### src/rtl/port_alloc_scheduler_pkg.sv
// Shared constants, FSM state type and helpers for the bufferless port-allocation scheduler.
package port_alloc_scheduler_pkg;

  localparam int NUM_PORT       = 5;
  localparam int PC_INDEX_WIDTH = 3;
  localparam int AGE_WIDTH      = 8;

  localparam int NUM_OUT    = NUM_PORT - 1;
  localparam int NUM_FLIT   = 4;
  localparam int FLIT_IDX_W = 2;
  localparam int K_W        = FLIT_IDX_W + 1;

  localparam logic [PC_INDEX_WIDTH-1:0] PC_ONE   = PC_INDEX_WIDTH'(1);
  localparam logic [PC_INDEX_WIDTH-1:0] MC_LIMIT = PC_INDEX_WIDTH'(NUM_PORT - 1);

  typedef enum logic [1:0] {
    PORT_N = 2'd0,
    PORT_E = 2'd1,
    PORT_S = 2'd2,
    PORT_W = 2'd3
  } port_e;

  typedef enum logic [1:0] {
    IDLE  = 2'd0,
    SORT  = 2'd1,
    ALLOC = 2'd2,
    DONE  = 2'd3
  } state_e;

  function automatic logic [K_W-1:0] popcount_flits(input logic [NUM_FLIT-1:0] v);
    logic [K_W-1:0] c;
    c = '0;
    for (int i = 0; i < NUM_FLIT; i++) begin
      c = c + K_W'(v[i]);
    end
    return c;
  endfunction

endpackage

### src/rtl/port_alloc_step.sv
// One allocation step for a single flit: productive grants first, then a single deflection.
module port_alloc_step
  import port_alloc_scheduler_pkg::*;
(
  input  logic [NUM_OUT-1:0]        ppv,
  input  logic                      mc,
  input  logic [NUM_OUT-1:0]        avail,
  input  logic [PC_INDEX_WIDTH-1:0] n,
  output logic [NUM_OUT-1:0]        grant,
  output logic [NUM_OUT-1:0]        avail_next,
  output logic [PC_INDEX_WIDTH-1:0] n_next
);

  logic deflect_done;

  always_comb begin
    grant        = '0;
    avail_next   = avail;
    n_next       = n;
    deflect_done = 1'b0;

    // Each grant bumps the counter at once, so later ports of a multicast see the updated count.
    for (int i = 0; i < NUM_OUT; i++) begin
      if (ppv[i] && avail_next[i] && (!mc || (n_next <= MC_LIMIT))) begin
        grant[i]      = 1'b1;
        avail_next[i] = 1'b0;
        n_next        = n_next + PC_ONE;
      end
    end

    if ((ppv != '0) && (grant == '0)) begin
      for (int i = 0; i < NUM_OUT; i++) begin
        if (!deflect_done && avail_next[i]) begin
          grant[i]      = 1'b1;
          avail_next[i] = 1'b0;
          n_next        = n_next + PC_ONE;
          deflect_done  = 1'b1;
        end
      end
    end
  end

endmodule

### src/rtl/port_alloc_scheduler.sv
// Batch scheduler: captures up to four flits, ranks them oldest-first and allocates one per cycle.
module port_alloc_scheduler
  import port_alloc_scheduler_pkg::*;
(
  input  logic                          clk,
  input  logic                          reset,
  input  logic                          start,
  output logic                          ready,
  input  logic [NUM_FLIT-1:0]           flit_valid,
  input  logic [NUM_FLIT*NUM_OUT-1:0]   flit_ppv,
  input  logic [NUM_FLIT*AGE_WIDTH-1:0] flit_age,
  input  logic [NUM_FLIT-1:0]           flit_mc,
  input  logic [NUM_OUT-1:0]            avail_init,
  output logic                          alloc_valid,
  output logic [NUM_FLIT*NUM_OUT-1:0]   alloc_vec,
  output logic [PC_INDEX_WIDTH-1:0]     num_flit,
  output logic [NUM_FLIT-1:0]           unalloc
);

  state_e state_q, state_d;

  logic [NUM_FLIT-1:0]           valid_q, valid_d;
  logic [NUM_FLIT*NUM_OUT-1:0]   ppv_q, ppv_d;
  logic [NUM_FLIT*AGE_WIDTH-1:0] age_q, age_d;
  logic [NUM_FLIT-1:0]           mc_q, mc_d;
  logic [NUM_OUT-1:0]            avail_init_q, avail_init_d;

  logic [NUM_FLIT-1:0][FLIT_IDX_W-1:0] order_q, order_d, order_sorted;
  logic [K_W-1:0]                      k_q, k_d;
  logic [FLIT_IDX_W-1:0]               idx_q, idx_d;
  logic [NUM_OUT-1:0]                  avail_q, avail_d;
  logic [PC_INDEX_WIDTH-1:0]           n_q, n_d;
  logic [NUM_FLIT*NUM_OUT-1:0]         work_vec_q, work_vec_d;
  logic [NUM_FLIT-1:0]                 work_un_q, work_un_d;

  logic                          alloc_valid_q, alloc_valid_d;
  logic [NUM_FLIT*NUM_OUT-1:0]   alloc_vec_q, alloc_vec_d;
  logic [PC_INDEX_WIDTH-1:0]     num_flit_q, num_flit_d;
  logic [NUM_FLIT-1:0]           unalloc_q, unalloc_d;

  logic [FLIT_IDX_W-1:0]         cur;
  logic [NUM_OUT-1:0]            cur_ppv;
  logic                          cur_mc;
  logic [NUM_OUT-1:0]            step_grant;
  logic [NUM_OUT-1:0]            step_avail;
  logic [PC_INDEX_WIDTH-1:0]     step_n;

  assign cur     = order_q[idx_q];
  assign cur_ppv = ppv_q[cur*NUM_OUT +: NUM_OUT];
  assign cur_mc  = mc_q[cur];

  port_alloc_step u_step (
    .ppv        (cur_ppv),
    .mc         (cur_mc),
    .avail      (avail_q),
    .n          (n_q),
    .grant      (step_grant),
    .avail_next (step_avail),
    .n_next     (step_n)
  );

  // Rank = number of valid flits that beat this one (older, or same age with lower index).
  always_comb begin : rank_c
    logic [K_W-1:0]       rank;
    logic [AGE_WIDTH-1:0] age_i;
    logic [AGE_WIDTH-1:0] age_j;
    order_sorted = '0;
    for (int i = 0; i < NUM_FLIT; i++) begin
      age_i = age_q[i*AGE_WIDTH +: AGE_WIDTH];
      rank  = '0;
      for (int j = 0; j < NUM_FLIT; j++) begin
        age_j = age_q[j*AGE_WIDTH +: AGE_WIDTH];
        if (valid_q[j] && ((age_j > age_i) || ((age_j == age_i) && (j < i)))) begin
          rank = rank + K_W'(1);
        end
      end
      if (valid_q[i]) begin
        order_sorted[rank[FLIT_IDX_W-1:0]] = FLIT_IDX_W'(i);
      end
    end
  end

  always_comb begin
    state_d      = state_q;
    valid_d      = valid_q;
    ppv_d        = ppv_q;
    age_d        = age_q;
    mc_d         = mc_q;
    avail_init_d = avail_init_q;
    order_d      = order_q;
    k_d          = k_q;
    idx_d        = idx_q;
    avail_d      = avail_q;
    n_d          = n_q;
    work_vec_d   = work_vec_q;
    work_un_d    = work_un_q;

    case (state_q)
      IDLE: begin
        if (start) begin
          valid_d      = flit_valid;
          ppv_d        = flit_ppv;
          age_d        = flit_age;
          mc_d         = flit_mc;
          avail_init_d = avail_init;
          state_d      = SORT;
        end
      end
      SORT: begin
        order_d    = order_sorted;
        k_d        = popcount_flits(valid_q);
        idx_d      = '0;
        n_d        = '0;
        avail_d    = avail_init_q;
        work_vec_d = '0;
        work_un_d  = '0;
        state_d    = (k_d == '0) ? DONE : ALLOC;
      end
      ALLOC: begin
        avail_d                               = step_avail;
        n_d                                   = step_n;
        work_vec_d[cur*NUM_OUT +: NUM_OUT]    = step_grant;
        work_un_d[cur]                        = (cur_ppv != '0) && (step_grant == '0);
        idx_d                                 = idx_q + FLIT_IDX_W'(1);
        if (({1'b0, idx_q} + K_W'(1)) == k_q) begin
          state_d = DONE;
        end
      end
      DONE: begin
        state_d = IDLE;
      end
      default: begin
        state_d = IDLE;
      end
    endcase
  end

  // Results are loaded on the edge entering DONE so they are stable while alloc_valid is high.
  always_comb begin
    alloc_valid_d = (state_d == DONE);
    alloc_vec_d   = alloc_vec_q;
    num_flit_d    = num_flit_q;
    unalloc_d     = unalloc_q;
    if (state_d == DONE) begin
      alloc_vec_d = work_vec_d;
      num_flit_d  = n_d;
      unalloc_d   = work_un_d;
    end
  end

  always_ff @(posedge clk) begin
    if (reset) begin
      state_q       <= IDLE;
      alloc_valid_q <= 1'b0;
      alloc_vec_q   <= '0;
      num_flit_q    <= '0;
      unalloc_q     <= '0;
    end else begin
      state_q       <= state_d;
      alloc_valid_q <= alloc_valid_d;
      alloc_vec_q   <= alloc_vec_d;
      num_flit_q    <= num_flit_d;
      unalloc_q     <= unalloc_d;
    end
  end

  // Working datapath registers are always rewritten before use, so they carry no reset.
  always_ff @(posedge clk) begin
    valid_q      <= valid_d;
    ppv_q        <= ppv_d;
    age_q        <= age_d;
    mc_q         <= mc_d;
    avail_init_q <= avail_init_d;
    order_q      <= order_d;
    k_q          <= k_d;
    idx_q        <= idx_d;
    avail_q      <= avail_d;
    n_q          <= n_d;
    work_vec_q   <= work_vec_d;
    work_un_q    <= work_un_d;
  end

  assign ready       = (state_q == IDLE) && !reset;
  assign alloc_valid = alloc_valid_q;
  assign alloc_vec   = alloc_vec_q;
  assign num_flit    = num_flit_q;
  assign unalloc     = unalloc_q;

endmodule

### config.mk
export PLATFORM = asap7
export DESIGN_NAME = port_alloc_scheduler
export DESIGN_NICKNAME = d
export VERILOG_FILES = /design/src/rtl/port_alloc_scheduler_pkg.sv /design/src/rtl/port_alloc_step.sv /design/src/rtl/port_alloc_scheduler.sv
export SDC_FILE = /design/constraint.sdc
export NUM_CORES = 1
export LEC_CHECK = 0
export BUFFER_PORTS_ARGS = -buffer_cell BUFx2_ASAP7_75t_R
export CAP_MARGIN = 20
export CORE_ASPECT_RATIO = 1.4
export CORE_MARGIN = 2.5
export CORE_UTILIZATION = 50
export CORNER = WC
export CTS_BUF_LIST = BUFx4_ASAP7_75t_R
export CTS_CLUSTER_SIZE = 28
export DETAILED_ROUTE_END_ITERATION = 8
export PLACE_DENSITY = 0.72
export SETUP_SLACK_MARGIN = 5.0
export SYNTH_ARGS = -nofsm -noshare
export SYNTH_HDL_FRONTEND = slang
export SYNTH_SLANG_ARGS = --single-unit
### constraint.sdc
# times in ps, capacitances in fF
create_clock -name clk -period 1940 [get_ports clk]
set_clock_uncertainty 15 [all_clocks]
set_input_delay 388 -clock clk [delete_from_list [all_inputs] [get_ports clk]]
set_output_delay 388 -clock clk [all_outputs]
set_load 1 [all_outputs]
==> summary.txt, run 1 <==
Worst setup path
  – Setup crit start: idx_q[0]$_SDFFCE_PN0P_
  – Critical Path Start Type: flop
  – Crit Path Category: reg -> reg
  – RR Startpoint: idx_q[0]$_SDFFCE_PN0P_
  – Crit path DAT: between 1000 and 1500 ps
  – Critical path capture point type: flop
  – Worst Path Required: 2011 ps
  – Worst-path fanout max: 16

Timing
  – Slew headroom: 0.2041
  – Final Setup Violations: 0
  – Tmin final: 1132 ps
  – Measured slew at the worst slew-check pin: 254.7 ps
  – Setup WS post-layout: about 800 ps
  – Final period utilization: 0.5833
  – Max Freq: 883.7 MHz
  – Max Slew Vio Count: 0
  – Fin. Hold Viols: 0
  – Setup TNS: 0 ps
  – RSZ-0062 raised after global routing: no

CTS
  – Total clock sinks: about 130
  – CTS Hold Buffers Added: 0
  – Clk root buf: BUFx4
  – Post-CTS setup buffer count: 0
  – Post-CTS sizing: 0
  – Clock buffer depth: 2
  – CTS Buf Count: 17
  – Clk pin slew, worst setup/hold paths: 36 ps
  – CTS tree: built
  – Clock Latency Late Sink: 114 ps
  – Htree depth: 4

Cells and area
  – Fillers: 1075
  – ANT cells: 0
  – Reg area: 36.74 um2
  – Area of the multi-input gates: approximately 57 um2
  – Area grow syn2layout: 6.636%
  – Fin nets: 931
  – Fraction of layout cells with a size suffix above 1: 0.3672
  – Post-route cell area: 112.0 um2

Yosys
  – Fraction of registers with async set/reset: 0
  – Sequential element share of the synthesized area: 0.3498
  – Syn Inst Count: ~830
  – Most common cell in the synthesized netlist: DFFHQNx1
  – Yosys warns: 1
  – Synth area leaders: DFFHQNx1 35%, AO21x1 7.6%, MAJx2 5.4%, AND2x2 4.2%, NOR2x1 4.2%
  – Distinct cells, synth: 43
  – Synth area leader: DFFHQNx1
  – Syn nets: approximately 900
  – Top post-synthesis cells by count: 126 x DFFHQNx1, 91 x AO21x1, 90 x INVx1, 51 x AND2x2
  – Synth top area share: 0.3498
  – Synth Register Bits: 126
  – Synth Flop Type: DFFHQNx1
  – Syn Area/Cell: 0.1262 um2
  – Post-Syn Area: ~110 um2

Global route
  – First-pass GRT wire length: 3238 um
  – Vias in the first global route: approximately 6500
  – Largest net degree at the start of global routing: 92
  – Gr usage total: 0.06544
  – Grt total ovfl: 0

Routing
  – Routed wire per std cell: 2.111 um
  – Drt first pass iters: 4
  – Routed Antenna Nets: 0
  – Vias/cell: roughly 7.1
  – DRC violations left: 0
  – Total wire length: 2113 um
  – Vias post-DR: 7091
  – DR iter-0 viols: 158

Die
  – Top Ports: 88
  – Die X: 17.25 um
  – Height of the die: 22.15 um
  – Placeable Area: 204.3 um2
  – Die area: 382.0 um2
  – Std-Cell Rows: 62
  – Initial Utilization: 0.5141

Place
  – DP Worst Slack: 820.2 ps
  – GPL Wtd Cong: 0.5830
  – IO buf count: 87
  – Area after DPL: 108.7 um2
  – Final HPWL DP: 1675 um

Worst hold path
  – Min-delay src: order_q[0]$_DFFE_PP_
  – HP Class: reg -> reg

Power and ir drop
  – Leakage Power: between 1000 and 1500 nW
  – PD cells: 3427 nW/um2
  – Worst-case vdd ir drop: 1.133 mV

Run status
  – Status: completed

Flow run
  – Max_cap viols: 0
## critical path, stage by stage, from the launching register on
cell	delay, ps
DFFHQNx1	135
AND2x2	58
AO211x2	46
NAND2x1	67
OR4x1	94
NAND2x2	46
AND4x1	62
OA21x2	41
OA31x2	59
XNOR2x2	77
OR3x1	67
AND3x1	36
XOR2x2	53
FAx1	29
INVx1	24
AND3x1	48
AND4x1	49
OA21x2	33
OR3x1	25
OA211x2	38
## registers in the layout, summed over array words and instances (netlist names)
name	count
age_q	32
alloc_vec	16
ppv_q	16
work_vec_q	16
order_q	8
avail_init_q	4
avail_q	4
mc_q	4
unalloc	4
valid_q	4
work_un_q	4
k_q	3
n_q	3
num_flit	3
idx_q	2
state_q	2
alloc_valid	1
## per-stage QoR
| step | hold slack (ps) | cells | util | power, mW |
|---|---|---|---|---|
| floorplan | 58.95 | 832 | - | 0.3304 |
| global placement | 69.49 | 971 | 0.5323 | 0.3452 |
| detailed placement | 69.19 | 971 | 0.5323 | 0.3463 |
| CTS | 69.35 | 1001 | 0.5482 | 0.3839 |
| global route | 71.79 | 1001 | 0.5482 | 0.3975 |
| finish | 68.89 | 1001 | 0.5482 | 0.3838 |
## cells in the final DEF, fill, tap and decap left out, drive strengths merged, types with 29 or more instances in the layout
master / instances
AND2: 53
DFFHQN: 126
NAND2: 49
NOR2: 51
BUF: 110
MAJ: 43
OR3: 29
OA211: 34
AO21: 91
INV: 103
## cell families after synthesis
group / count (synthesis) / share of synthesized area
fa+ha+maj: 45 / 0.05761
flops: 126 / 0.3498
xor+xnor: 16 / 0.02457
compound gates: 232 / 0.2488
buf+inv: 170 / 0.1033
simple gates: 243 / 0.2160
## path summary, 6_finish.rpt
path	end	cells past startpoint	slack, ps
worst max-delay path	num_flit[2]$_SDFFE_PP0P_	19	808
worst min-delay path	order_q[0]$_DFFE_PP_	1	69
worst max register to register	num_flit[2]$_SDFFE_PP0P_	19	808
worst min register to register	order_q[0]$_DFFE_PP_	1	69
## metal layers
layer	routed length (um)	GRT usage	part of all wire	vias to the layer above
M1	-	-	-	2895
M2	713	0.1201	0.34	3758
M3	1081	0.1424	0.51	368
M4	236	0.03371	0.11	70
M5	81	0.02082	0.038	0
M6	0	0	0	0
M7	0	0	0	-
## report_power, final
group | switching (mW) | internal [mW] | total, mW | leakage (nW)
logic | 0.119 | 0.109 | 0.229 | 878
registers | 0.0186 | 0.0967 | 0.116 | 361
clock network | 0.0241 | 0.0150 | 0.0391 | 45.6
total | 0.162 | 0.221 | 0.384 | 1290
## layout make-up
class | count | area share
well taps | 124 | 0.03228
clock inverters | 13 | 0.01367
inverters | 92 | 0.03645
repair buffers | 93 | 0.06118
flip-flops and latches | 126 | 0.3280
multi-input cells | 536 | 0.5129
clock buffers | 17 | 0.01549
Power figures use the tool's default switching activity.
==> run 2, diff against run 1 <==
ABC_AREA = 1   (was not set)
clock period = 1050 ps   (was 1940 ps; I/O delays follow)
==> run 2 against run 1 <==
Non-clock buffer count is 56 higher. Sequential share of layout area is 2.1 points lower. Final cell count is 12% higher. Clock-buffer cell count is 2 higher. Critical path type unchanged.
==> summary.txt, run 2 <==
Worst setup path
  – Critical path capture point type: flop
  – Most Frequent Cell on Critical Path: NAND2x1
  – Crit path buf inv count: 5
  – Worst Path Required: 1121 ps
  – Crit Path Category: reg -> reg
  – Crit path DAT: about 1100 ps
  – Crit path max-delay family: simple AND/OR/NAND/NOR gates
  – Max stage delay on crit path: 91 ps
  – Slowest CP cell: DFFHQNx1
  – Critical Path Start Type: flop
  – Worst-path fanout max: 5

Place
  – DP Worst Slack: -9.502 ps
  – Final HPWL DP: 1616 um
  – IO buf count: 87
  – GPL Wtd Cong: 0.5412

Cells and area
  – Leading cell type in the layout, fill and taps excluded: BUFx2
  – Fin nets: 1050
  – Area grow syn2layout: 15.36%
  – ANT cells: 0
  – Largest reg by FF count: age_q
  – Largest register FFs: 32
  – Fraction of layout cells with a size suffix above 1: 0.3427
  – Leading cell types in the layout, fill and taps excluded: 135 x BUFx2, 132 x INVx1, 126 x DFFHQNx1

Yosys
  – Synth Register Bits: approximately 130
  – Post-Syn Area: 103.7 um2
  – Synth Flop Type: DFFHQNx1
  – Synth area leader: DFFHQNx1
  – Fraction of registers with async set/reset: 0
  – Syn Area/Cell: 0.1221 um2
  – Top post-synthesis cells by count: 134 x INVx1, 126 x DFFHQNx1, 96 x NOR2x1, 91 x AO21x1, 68 x OA21x2
  – Largest family of logic cells by synthesized area: compound AO/OA/AOI/OAI gates
  – Sequential element share of the synthesized area: 0.3544
  – Distinct cells, synth: 39
  – Synth area leaders: DFFHQNx1 35%, NOR2x1 8.1%, AO21x1 7.7%, OA21x2 6.7%, INVx1 5.7%
  – Complex-gate fraction of the synthesized area: 0.3096
  – Syn nets: 914
  – Most common cell in the synthesized netlist: INVx1
  – Yosys warns: 1
  – Simple-Gate Fraction of Synth Area: 0.1956
  – Adder-cell share of the synthesized area: 0.01913
  – Xor and xnor area share after synthesis: 0.02489
  – Synth top area share: 0.3544
  – Syn Inst Count: between 800 and 900

Timing
  – Fin. Hold Viols: 0
  – Final period utilization: 0.9851
  – Tmin final: 1034 ps
  – Final Setup Violations: 0
  – Setup WS post-layout: 15.62 ps
  – Max Slew Vio Count: 0
  – Hold Slack: 62.67 ps
  – Measured slew at the worst slew-check pin: roughly 260 ps
  – Max Freq: 966.8 MHz
  – RSZ-0062 raised after global routing: yes
  – Slew headroom: 0.1906

Routing
  – Routed wire per std cell: approximately 1.8 um
  – Vias post-DR: 7057
  – DRC violations left: 0
  – Total wire length: about 2000 um
  – Vias/cell: 6.290
  – Drt first pass iters: 4
  – DR iter-0 viols: 105
  – Routed Antenna Nets: 0

Power and ir drop
  – Total power: about 0.79 mW
  – Worst-case vdd ir drop: 2.152 mV
  – Leakage Power: 1384 nW
  – PD cells: 6577 nW/um2

Run status
  – Status: completed

CTS
  – Clock Latency Late Sink: 112 ps
  – Htree depth: 4
  – Clk pin slew, worst setup/hold paths: 33 ps
  – CTS tree: built
  – Clk root buf: BUFx4
  – Total clock sinks: between 100 and 150
  – CTS Hold Buffers Added: 0
  – CTS Buf Count: 17
  – Clock buffer depth: 2

Global route
  – Largest net degree at the start of global routing: 102
  – First-pass GRT wire length: 3243 um
  – Grt total ovfl: 0
  – Vias in the first global route: 6751
  – Gr usage total: 0.06596

Die
  – Die area: 378.4 um2
  – Std-Cell Rows: slightly above 60
  – Die X: 17.17 um
  – Initial Utilization: 0.5120
  – Height of the die: 22.04 um
  – Placeable Area: 202.5 um2
  – Top Ports: 88

Flow run
  – Max_cap viols: 0

Worst hold path
  – HP Class: reg -> reg
## run 2: repair_timing
item | in CTS | in global routing
resized for setup | 3 | 17
cloned | 1 | 1
setup buffers | 6 | 21
endpoints found under the hold margin | 0 | 0
pin swaps | 10 | 30
endpoints found under the setup margin | 1 | 14
## run 2: cell families after synthesis
group	count (synthesis)
fa+ha+maj	14
flops	126
simple gates	209
buf+inv	188
compound gates	296
xor+xnor	16
## run 2: final cells by class
class | count | area [um2]
Sequential cell | 126 | 36.74
Clock buffer | 19 | 1.939
Multi-Input combinational cell | 536 | 57.53
Tap cell | 124 | 3.616
Clock inverter | 13 | 0.9331
Inverter | 155 | 7.290
Fill cell | 1151 | 82.90
Timing Repair Buffer | 149 | 11.53
## run 2: where the power goes
group          switching [mW]  internal [mW]
Sequential             0.0363          0.183
Clock                  0.0419         0.0289
Combinational           0.272          0.223
Total                   0.350          0.435
## run 2: stage by stage
stage	setup TNS (ps)	instances	cell area (um2)	utilization
CTS	0	1100	117.3	0.5793
detailed placement	-9.502	1061	113.7	0.5613
floorplan	-32.74	849	103.7	-
finish	0	1122	119.6	0.5906
global route	-209.3	1122	119.6	0.5906
global placement	0	1061	113.7	0.5613
## run 2: path summary, 6_finish.rpt
kind,startpoint,end,slack (ps),cells after the start
setup / recovery,idx_q[0]$_SDFFCE_PN0P_,unalloc[0]$_SDFFE_PP0P_,16,27
hold / removal,order_q[5]$_DFFE_PP_,order_q[5]$_DFFE_PP_,63,1
setup reg to reg,idx_q[0]$_SDFFCE_PN0P_,unalloc[0]$_SDFFE_PP0P_,16,27
hold reg to reg,order_q[5]$_DFFE_PP_,order_q[5]$_DFFE_PP_,63,1
## run 2: metal layers
| metal | vias to the layer above | global-route usage | routed length, um |
|---|---|---|---|
| M5 | 0 | 0.01963 | 56 |
| M4 | 58 | 0.03381 | 188 |
| M1 | 3052 | - | - |
| M3 | 233 | 0.1454 | 1072 |
| M6 | 0 | 0 | 0 |
| M7 | - | 0 | 0 |
| M2 | 3714 | 0.1201 | 721 |
==> run 3, diff against run 2 <==
CELL_PAD_IN_SITES_DETAIL_PLACEMENT = 1   (was not set)
CELL_PAD_IN_SITES_GLOBAL_PLACEMENT = 2   (was not set)
CORE_UTILIZATION = 39   (was 50)
PLACE_DENSITY = 0.84   (was 0.72)
==> run 3 against run 2 <==
Via count fell by 1.2%. Maximum frequency decreased by 0.17%. Highest routed layer unchanged. Total power increased by 0.96%. Clock power grew 3.0%. Die area grew 21%. Sequential share of layout area decreased by 0.15 points.
==> summary.txt, run 3 (same netlist as run 2, synthesis figures left out) <==
CTS
  – Clock buffer depth: 2
  – CTS tree: built
  – CTS Hold Buffers Added: 0
  – Clk root buf: BUFx4
  – Clock Latency Late Sink: 113 ps
  – Htree depth: 4
  – Total clock sinks: 126
  – CTS Buf Count: 17
  – Clk pin slew, worst setup/hold paths: 33 ps

Power and ir drop
  – Leakage Power: 1387 nW
  – Worst-case vdd ir drop: 1.930 mV
  – Total power: 0.7941 mW
  – PD cells: 6608 nW/um2

Cells and area
  – Reg area: 36.74 um2
  – Core Util, Final: 0.4636
  – Area grow syn2layout: 15.92%
  – Fin cells: 1132
  – Largest register FFs: 32
  – Leading cell type in the layout, fill and taps excluded: INVx1
  – Area of the multi-input gates: 57.37 um2
  – Post-route cell area: 120.2 um2
  – Fraction of layout cells with a size suffix above 1: 0.3397
  – Leading cell types in the layout, fill and taps excluded: 129 x INVx1, 127 x BUFx2, 126 x DFFHQNx1
  – Fillers: roughly 1800
  – Fin nets: 1044
  – Largest reg by FF count: age_q
  – ANT cells: 0

Worst setup path
  – Crit path DAT: 1128 ps
  – Critical path capture point type: flop
  – Crit Path Category: reg -> reg
  – Critical Path Start Type: flop
  – Worst-path fanout max: 8
  – Worst Path Required: 1142 ps

Timing
  – Setup TNS: 0 ps
  – Hold Slack: between 60 and 70 ps
  – Setup WS post-layout: 13.90 ps
  – Final Setup Violations: 0
  – Fin. Hold Viols: 0
  – Max Slew Vio Count: 0
  – Slew headroom: 0.1916
  – Final period utilization: 0.9868
  – Max Freq: 965.2 MHz
  – Tmin final: 1036 ps
  – Measured slew at the worst slew-check pin: approximately 260 ps
  – RSZ-0062 raised after global routing: yes

Routing
  – Total wire length: 2224 um
  – Routed wire per std cell: 1.965 um
  – Routed Antenna Nets: 0
  – Vias/cell: around 6
  – Vias post-DR: 6971
  – DR iter-0 viols: around 100
  – Drt first pass iters: 3
  – DRC violations left: 0

Die
  – Height of the die: roughly 24 um
  – Initial Utilization: 0.3999
  – Die area: 456.1 um2
  – Die X: ~19 um
  – Top Ports: 88
  – Placeable Area: about 260 um2
  – Std-Cell Rows: 70

Global route
  – Gr usage total: 0.05963
  – First-pass GRT wire length: 3471 um
  – Vias in the first global route: 6976
  – Largest net degree at the start of global routing: 69
  – Grt total ovfl: 0

Run status
  – Status: completed

Place
  – Post-Place Cells: roughly 1100
  – Area after DPL: between 100 and 150 um2
  – GPL Wtd Cong: 0.5218
  – DP Worst Slack: -23.00 ps
  – IO buf count: 87
  – Final HPWL DP: 1785 um

Worst hold path
  – HP Class: reg -> reg

Flow run
  – Max_cap viols: 0
## run 3: changes by cell type in the layout (fill, tap and decap cells not counted), sizes merged
cell	before	now
CKINVDC	0	2
NOR2	104	103
BUF	168	161
## run 3: final timing paths
kind	startpoint	endpoint	slack, ps	depth (start not counted)
worst max-delay path	idx_q[0]$_SDFFCE_PN0P_	num_flit[1]$_SDFFE_PP0P_	14	25
worst min-delay path	order_q[7]$_DFFE_PP_	order_q[7]$_DFFE_PP_	63	1
worst max register to register	idx_q[0]$_SDFFCE_PN0P_	num_flit[1]$_SDFFE_PP0P_	14	25
worst min register to register	order_q[7]$_DFFE_PP_	order_q[7]$_DFFE_PP_	63	1
## run 3: routing by layer
metal  wire [um]  vias to the layer above  global-route usage
M2           815                     3702              0.1087
M7             0                        -                   0
M1             -                     3039                   -
M4           172                       51             0.02902
M3          1151                      179              0.1296
M6             0                        0                   0
M5            84                        0             0.02128
## run 3: layout make-up
cell class              count  share of cell area
multi-input cells         535              0.4774
flip-flops and latches    126              0.3058
repair buffers            144             0.09427
inverters                 155             0.06079
well taps                 140             0.03397
clock buffers              17             0.01444
clock inverters            15             0.01335
## run 3: timing repair
item / in CTS / in global routing
gates cloned: 1 / 0
pin swaps: 13 / 42
resized for setup: 2 / 15
setup buffers: 13 / 17
setup endpoints to repair: 1 / 11
## run 3: where the power goes
part,internal [mW],switching (mW),total [mW]
clock,0.0277,0.0453,0.0730
combinational,0.224,0.275,0.500
sequential,0.183,0.0377,0.221
## run 3: critical path: stages, from the launching register on
cell and delay [ps]:
DFFHQNx1 101, BUFx6f 45, NOR2x2 20, INVx2 14, AOI21x1 29, BUFx6f 43, NOR3x2 20, OAI21x1 30
AOI21x1 26, NAND2x1 39, OAI21x1 22, OAI21x1 42, XOR2x1 54, OAI21x1 30, AOI21x1 44, NAND2x1 31
XOR2x2 47, OAI21x1 34, NAND2x1 32, AOI21x1 30, XNOR2x2 62, FAx1 77, AND3x1 32, AO21x1 33
AO22x2 40, OA21x2 36
